--- src/rtl/vector_inst_queue_pkg.sv ---
// Shared vector definitions: opcode/funct3 encodings, queue entry and queue state types.
package vector_inst_queue_pkg;

  localparam int VIQ_XLEN = 32;

  typedef enum logic [6:0] {
    V_ARITH = 7'b1010111,
    V_LOAD  = 7'b0000111
  } v_opcode_e;

  typedef enum logic [2:0] {
    CONF = 3'b111
  } v_func3_e;

  typedef struct packed {
    logic [VIQ_XLEN-1:0] inst;
    logic [VIQ_XLEN-1:0] rs1;
    logic [VIQ_XLEN-1:0] rs2;
  } vec_iq_entry_t;

  typedef enum logic {
    IQ_RUN,
    IQ_CFG_WAIT
  } vec_iq_state_e;

  // vset{i}vl{i}: V_ARITH major opcode with the CONF funct3 encoding.
  function automatic logic is_conf_inst(input logic [VIQ_XLEN-1:0] inst);
    return (inst[6:0] == V_ARITH) && (inst[14:12] == CONF);
  endfunction

endpackage

--- src/rtl/vector_inst_queue_fifo_mem.sv ---
// Entry storage for the vector instruction queue: one write port, combinational read.
module vector_inst_queue_fifo_mem
  import vector_inst_queue_pkg::*;
#(
  parameter int DEPTH = 4,
  parameter int AW    = $clog2(DEPTH),
  parameter int W     = $bits(vec_iq_entry_t)
) (
  input  logic          clk,
  input  logic          reset,
  input  logic          we,
  input  logic [AW-1:0] wr_addr,
  input  logic [W-1:0]  wr_data,
  input  logic [AW-1:0] rd_addr,
  output logic [W-1:0]  rd_data
);

  vec_iq_entry_t mem [DEPTH];

  // Storage is cleared on reset so the head outputs read zero while reset is held.
  always_ff @(posedge clk or negedge reset) begin
    if (!reset) begin
      for (int i = 0; i < DEPTH; i++) mem[i] <= '0;
    end else if (we) begin
      mem[wr_addr] <= vec_iq_entry_t'(wr_data);
    end
  end

  // Head entry is presented without a register stage.
  always_comb begin
    rd_data = mem[rd_addr];
  end

endmodule

--- src/rtl/vector_inst_queue.sv ---
// Decoupling queue between the scalar core and vector decode, with a barrier that holds
// issue after a vset{i}vl{i} until the vector CSR block reports the write complete.
//
//  state        | meaning
//  IQ_RUN       | head issues whenever the queue holds an entry
//  IQ_CFG_WAIT  | config instruction issued; issue held until cfg_done
module vector_inst_queue
  import vector_inst_queue_pkg::*;
#(
  parameter int XLEN  = VIQ_XLEN,
  parameter int DEPTH = 4
) (
  input  logic                     clk,
  input  logic                     reset,
  input  logic [XLEN-1:0]          vec_inst_in,
  input  logic [XLEN-1:0]          rs1_data_in,
  input  logic [XLEN-1:0]          rs2_data_in,
  input  logic                     inst_valid_in,
  output logic                     inst_ready_out,
  output logic [XLEN-1:0]          vec_inst,
  output logic [XLEN-1:0]          rs1_data,
  output logic [XLEN-1:0]          rs2_data,
  output logic                     inst_valid,
  input  logic                     inst_ack,
  input  logic                     cfg_done,
  input  logic                     flush,
  output logic [$clog2(DEPTH+1)-1:0] occupancy
);

  localparam int AW = $clog2(DEPTH);
  localparam int OW = $clog2(DEPTH+1);
  localparam int W  = $bits(vec_iq_entry_t);

  logic [AW-1:0] rd_ptr;
  logic [AW-1:0] wr_ptr;
  vec_iq_state_e state;
  vec_iq_entry_t wr_entry;
  vec_iq_entry_t head;
  logic [W-1:0]  head_raw;
  logic          full;
  logic          push;
  logic          pop;

  // Handshake qualification; ready never looks at the incoming valid.
  always_comb begin
    full           = (occupancy == OW'(DEPTH));
    inst_ready_out = !full;
    inst_valid     = (state == IQ_RUN) && (occupancy != '0);
    push           = inst_valid_in && inst_ready_out;
    pop            = inst_valid && inst_ack;
  end

  // Pack the incoming instruction and operands into one entry.
  always_comb begin
    wr_entry.inst = vec_inst_in;
    wr_entry.rs1  = rs1_data_in;
    wr_entry.rs2  = rs2_data_in;
  end

  vector_inst_queue_fifo_mem #(
    .DEPTH (DEPTH)
  ) u_mem (
    .clk     (clk),
    .reset   (reset),
    .we      (push && !flush),
    .wr_addr (wr_ptr),
    .wr_data (wr_entry),
    .rd_addr (rd_ptr),
    .rd_data (head_raw)
  );

  // Unpack the head entry onto the decode-side outputs.
  always_comb begin
    head     = vec_iq_entry_t'(head_raw);
    vec_inst = head.inst;
    rs1_data = head.rs1;
    rs2_data = head.rs2;
  end

  // Pointers, occupancy and barrier state; flush wins over everything else in the cycle.
  always_ff @(posedge clk or negedge reset) begin
    if (!reset) begin
      rd_ptr    <= '0;
      wr_ptr    <= '0;
      occupancy <= '0;
      state     <= IQ_RUN;
    end else if (flush) begin
      rd_ptr    <= '0;
      wr_ptr    <= '0;
      occupancy <= '0;
      state     <= IQ_RUN;
    end else begin
      if (push) wr_ptr <= wr_ptr + AW'(1);
      if (pop)  rd_ptr <= rd_ptr + AW'(1);
      if (push && !pop)      occupancy <= occupancy + OW'(1);
      else if (pop && !push) occupancy <= occupancy - OW'(1);
      case (state)
        IQ_RUN:      if (pop && is_conf_inst(head.inst)) state <= IQ_CFG_WAIT;
        IQ_CFG_WAIT: if (cfg_done) state <= IQ_RUN;
        default:     state <= IQ_RUN;
      endcase
    end
  end

endmodule

--- config.mk ---
export PLATFORM = ihp-sg13g2
export DESIGN_NAME = vector_inst_queue
export DESIGN_NICKNAME = d
export VERILOG_FILES = /design/src/rtl/vector_inst_queue_pkg.sv /design/src/rtl/vector_inst_queue_fifo_mem.sv /design/src/rtl/vector_inst_queue.sv
export SDC_FILE = /design/constraint.sdc
export NUM_CORES = 1
export LEC_CHECK = 0
export BUFFER_PORTS_ARGS = -buffer_cell sg13g2_buf_2
export CAP_MARGIN = 0
export CORE_MARGIN = 22
export CORE_UTILIZATION = 58
export DETAILED_ROUTE_END_ITERATION = 10
export PLACE_DENSITY = 0.82
export SKIP_LAST_GASP = 1
export SYNTH_ARGS = -nofsm -noshare
export SYNTH_HDL_FRONTEND = slang
export SYNTH_HIERARCHICAL = 1
export SYNTH_SLANG_ARGS = --single-unit
--- constraint.sdc ---
create_clock -name clk -period 1.9 [get_ports clk]
set_clock_uncertainty 0.1 [all_clocks]
set_input_delay 0.38 -clock clk [delete_from_list [all_inputs] [get_ports clk]]
set_output_delay 0.38 -clock clk [all_outputs]
set_load 0.005 [all_outputs]
Word level (Yosys, flattened, before mapping)
Index checks and enable logic that the tools add are counted.
- register bits after elaboration: 392
- word-level logic and storage cells: 63
- add/sub/neg operators: 4
- $lt $le $gt $ge: 3
- equal/unequal tests: 3
- mux-type cells: 17
- bitwise logic cells: 3
- reduce and logical (&&, ||, !) cells: 17
- operator list (kind ; number):
    $bwmux W384 ; 1
    $mux W96 ; 3
    $bmux W96 S2 ; 1
    $demux W96 S2 ; 1
    $logic_and A1 B1 Y1 ; 9
    $mux W3 ; 3
    $mux W2 ; 4
    $eq A7 B7 Y1 const B ; 1
    $eq A3 B3 Y1 const B ; 2
    $ge A3 B3 Y1 const B ; 2
    $not A2 Y3 ; 2
    $reduce_bool A3 Y1 ; 2
    $add A2 B1 Y2 const B ; 2
    $logic_not A1 Y1 ; 4
    $reduce_bool A2 Y1 ; 2
    $add A3 B1 Y3 const B ; 1
    $lt A3 B1 Y1 const B ; 1
    $mux W1 ; 3
    $sub A3 B1 Y3 const B ; 1
    $pmux W1 S2 ; 1
    $not A1 Y1 ; 1

Logic depth before layout (Yosys ltp)
- depth after elaboration: 10
- mapped depth: 9
- gate-level depth less buffers: 6

Modules after synthesis
The synthesis kept the hierarchy.
- by module, submodules not included (module ; instances ; cells each ; area an instance (um^2) ; sequential area each (um^2)):
    vector_inst_queue_fifo_mem ; 1 ; 936 ; 31167.8 ; 18811.7
    vector_inst_queue ; 1 ; 61 ; 925.3 ; 391.9

Least setup slack after synthesis
No wires, ideal clock.
- path kind: input -> register
- from: in inst_valid_in
- to: reg u_mem/mem[246] in the netlist's numbering
- setup time: 0.122 ns
- arrival: 1.227 ns
- path slack: 0.452 ns
- stages on the path: 9
- path through: inv_1 > a21oi_1 > and2_1 > inv_2 > nor3_2 > buf_8 > buf_16 > buf_16 > mux2_1
- longest elaborated chain between the ends: 2
- RTL lines (what ; RTL line ; source):
    start: declaration ; vector_inst_queue.sv:18 ; input logic inst_valid_in,
    $logic_and A1 B1 Y1 ; vector_inst_queue.sv:49 ; push = inst_valid_in && inst_ready_out;
    $logic_and A1 B1 Y1 ; vector_inst_queue.sv:65 ; .we (push && !flush),
    end signal: indexed assignment ; vector_inst_queue_fifo_mem.sv:25 ; mem[wr_addr] <= vec_iq_entry_t'(wr_data);
    end: declaration ; vector_inst_queue_fifo_mem.sv:18 ; vec_iq_entry_t mem [DEPTH];
Every way passes these cells.
A chain may end at the register's enable or synchronous reset.

Final worst setup path
- from: reg rd_ptr[0]
- to: out vec_inst[13]
- longest elaborated chain between the ends: 4
- RTL lines (what ; RTL line ; source):
    start: declaration ; vector_inst_queue.sv:34 ; logic [AW-1:0] rd_ptr;
    start signal: assignment ; vector_inst_queue.sv:94 ; if (pop) rd_ptr <= rd_ptr + AW'(1);
    $not A2 Y3 (not written as such) ; vector_inst_queue_fifo_mem.sv:31 ; rd_data = mem[rd_addr];
    $bmux W96 S2 ; vector_inst_queue_fifo_mem.sv:31 ;
    $mux W96 (not written as such) (2 in a row) ; vector_inst_queue_fifo_mem.sv:31 ;
    end: declaration ; vector_inst_queue.sv:20 ; output logic [XLEN-1:0] vec_inst,
Every way passes these cells. The select of a mux whose other input is x is not followed.

==> results by group <==
STA
  • Total negative slack: 0 ps
  • Highest clock rate: 558 MHz
  • Count of final max-slew check failures: 0
  • Total setup violations reported at the end of the flow: 0
  • Post-route fraction of the period consumed by the critical path: around 94%
  • Hold Worst Slack: ~160 ps
  • Post-route minimum period: around 1800 ps
  • Unrepaired setup endpoints after global routing: false
  • Worst slew margin relative to its limit: 88.5%
  • Actual slew at the worst max-slew pin: ~290 ps
  • Pins over their fanout limit: 0
  • Final Hold Vio Count: 0

Min path
  • Worst Min Path Start: vec_inst_in[18]
  • Hold WC Path Type: in -> reg
  • Destination of the worst hold path: u_mem/mem[178]$_DFFE_PN0P_
  • Cells on Worst Hold Path: 2

Setup path
  • Number of buffer and inverter instances along the worst setup path: 3
  • Largest stage delay on the critical path: between 300 and 400 ps
  • Depth of the most critical reg-to-reg path: 8
  • Slowest library cell on the worst path: sg13g2_mux4_1
  • Worst R2R Start: occupancy[0]$_DFFE_PN0P_
  • Register-to-register setup slack: about 330 ps
  • Arrival time at the worst endpoint: 1310 ps
  • Required time reported for the critical path endpoint: roughly 1400 ps
  • CP Cell Sequence: buf_4 > buf_1 > mux4_1 > buf_2
  • Startpoint-to-endpoint class of the critical path: reg -> out
  • Worst path top cell family by delay: buffers and inverters
  • Reg2reg end: u_mem/mem[378]$_DFFE_PN0P_
  • Critical Path Source Type: register
  • Largest fanout on the critical path: 6
  • Crit. End Element: output pin

Finish
  • N_diodes: 0
  • Area added between synthesis and finish: 14.8%
  • Share of layout cells above drive strength 1: 25.3%
  • Most frequent cells in the layout: sg13g2_dfrbpq_1, sg13g2_mux2_1, sg13g2_buf_2, sg13g2_buf_1, sg13g2_mux4_1
  • Net count, final: roughly 1500
  • Most common cell after layout, fill and taps aside: sg13g2_dfrbpq_1
  • Final non-filler cell area: approximately 37000 um2

Floorplan
  • Die Y-Extent: 279 um
  • Die ar.: 78000 um2
  • Number of top-level design ports: just over 200
  • Die W: approximately 280 um
  • Core area: between 50000 and 60000 um2
  • Number of tap instances: 0
  • Number of rows in the core area: between 60 and 70
  • Initial Utilization: between 50% and 60%

Power and ir drop
  • Total power divided by cell area: approximately 680 nW/um2
  • Power consumption: roughly 0.025 W
  • Worst IR drop on VDD: 0.00873 V
  • Static leakage: approximately 1500 nW

Outcome
  • Result of the run: completed

Placement
  • Weighted congestion at the end of routability-driven global placement: ~0.54
  • Standard cell area after detailed placement: 34000 um2
  • Hpwl dp: around 40 mm
  • Number of input and output port buffers inserted: 202

Logic synthesis
  • Number of unique standard cell types used by synthesis: 28
  • Summed instance area of the synthesized netlist: 32100 um2
  • Number of storage elements in the synthesis netlist: just under 400
  • Share of the yosys chip area belonging to registers: about 60%
  • Avg Synthesized Cell Area: ~32 um2
  • Leading register cell type out of synthesis: sg13g2_dfrbpq_1
  • Synth warn: 4
  • Number of nets produced by synthesis: ~1100
  • Cell count after synthesis: between 900 and 1000

Drt
  • Via count: 9611
  • Average via count per standard cell: slightly below 7
  • Routed Wire Length: about 56 mm
  • Number of remaining DRC errors: 0
  • Length of the first detailed-routing pass in iterations: 4
  • Detailed router's first-iteration violation count: roughly 320
  • Remaining number of nets flagged by the antenna check after routing: 0
  • DR WL/cell: a little over 40 um

Global route
  • Via count of the first global-routing pass: ~11000
  • Combined global-route utilization of all metal layers: under 10%
  • Pin count of the biggest net entering global routing: 9
  • Overflow left after global routing: 0
  • Global-route wire length before repair: approximately 84 mm
  • Initial antenna violation count: 0

Clocking
  • TritonCTS clock tree: done
  • Count of hold buffers inserted by post-cts repair: 0
  • Post-CTS setup buffer count: 0
  • Clock transition at the registers of the reported paths: about 30 ps
  • Clock sink total: slightly below 400
  • Clock latency reported for the late side of the worst-skew pair: 340 ps
  • Clock root buffer: sg13g2_buf_8
  • Buffer depth of the longest clock path: 3
  • CTS Buf Count: just under 60
  • CTS HTree Levels: 3

Flow run
  • Max-capacitance violation count: 0
cells by family (layout without fill, tap and decap cells):
family	count (synthesis)	count (layout)	synth area share [%]
flops	392	392	59.8
compound gates	9	9	0.283
mux	482	482	33.2
simple gates	36	36	1.06
xor+xnor	3	3	0.136
buf+inv	75	459	5.47
per-stage QoR:
stage | std cells | setup WS (ps) | utilization [%]
final | 1381 | 109 | 67.0
after global routing | 1381 | 18.0 | 67.0
after CTS | 1381 | 2.55 | 67.0
after detailed placement | 1316 | 19.5 | 61.9
after global placement | 1315 | 34.2 | 61.9
after floorplan | 997 | 452 | -
worst max-delay path by stage:
stage | from | to | depth (start not counted)
after floorplan | inst_valid_in | u_mem/mem[246]$_DFFE_PN0P_ | 9
after global placement | inst_valid_in | u_mem/mem[289]$_DFFE_PN0P_ | 9
after detailed placement | inst_valid_in | u_mem/mem[378]$_DFFE_PN0P_ | 9
after CTS | rd_ptr[0]$_DFFE_PN0P_ | rs1_data[2] | 4
after global routing | rd_ptr[0]$_DFFE_PN0P_ | rs2_data[12] | 5
final | rd_ptr[0]$_DFFE_PN0P_ | vec_inst[13] | 4
worst reg2reg max path: cells and delay by family (launching register included):
kind | cells | stage delay, ps
multiplexers | 1 | 210
buffers and inverters | 3 | 470
flip-flops | 1 | 190
AO/OA/AOI/OAI | 1 | 130
AND/OR/NAND/NOR | 3 | 340
layer usage:
layer,routed length [um],up-vias,global-route usage (%)
Metal5,0,-,0
Metal4,251,0,0
Metal3,25500,51,15.2
Metal2,29800,4634,22.6
Metal1,-,4926,-
area by class of cell:
type                            count  area (um2)
Sequential cell                   392       19200
Timing Repair Buffer              387        3720
Inverter                            7        41.7
Fill cell                        2210       18200
Clock buffer                       65        2750
Multi-Input combinational cell    530       11100
flip-flops by register name (all words and copies together), names as in the netlist:
register,cells
occupancy,3
rd_ptr,2
state,1
u_mem/mem,384
wr_ptr,2
synth_stat cells (all sizes together), types with 2 or more instances:
master / n / area [um2]
dfrbpq: 392 / 19200
mux2: 386 / 7000
mux4: 96 / 3660
buf: 68 / 1710
nor2: 9 / 65.3
inv: 7 / 41.7
nor3: 6 / 68.9
nand2: 4 / 29.0
o21ai: 4 / 36.3
a21oi: 3 / 27.2
nand2b: 3 / 32.7
nand3: 3 / 27.2
nand4: 3 / 32.7
xnor2: 3 / 43.5
and2: 2 / 18.1
nor2b: 2 / 18.1
nor4: 2 / 21.8
repair_timing:
action / CTS / global route
resized for setup: 8 / 5
endpoints found under the hold margin: 0 / 0
setup endpoints to repair: 29 / 41
power breakdown:
part / switching, W / internal [W]
Sequential: 0.000820 / 0.0142
Combinational: 0.00110 / 0.00215
Clock: 0.00236 / 0.00460
Total: 0.00427 / 0.0209
No activity file was read; power rests on OpenSTA's default activity.
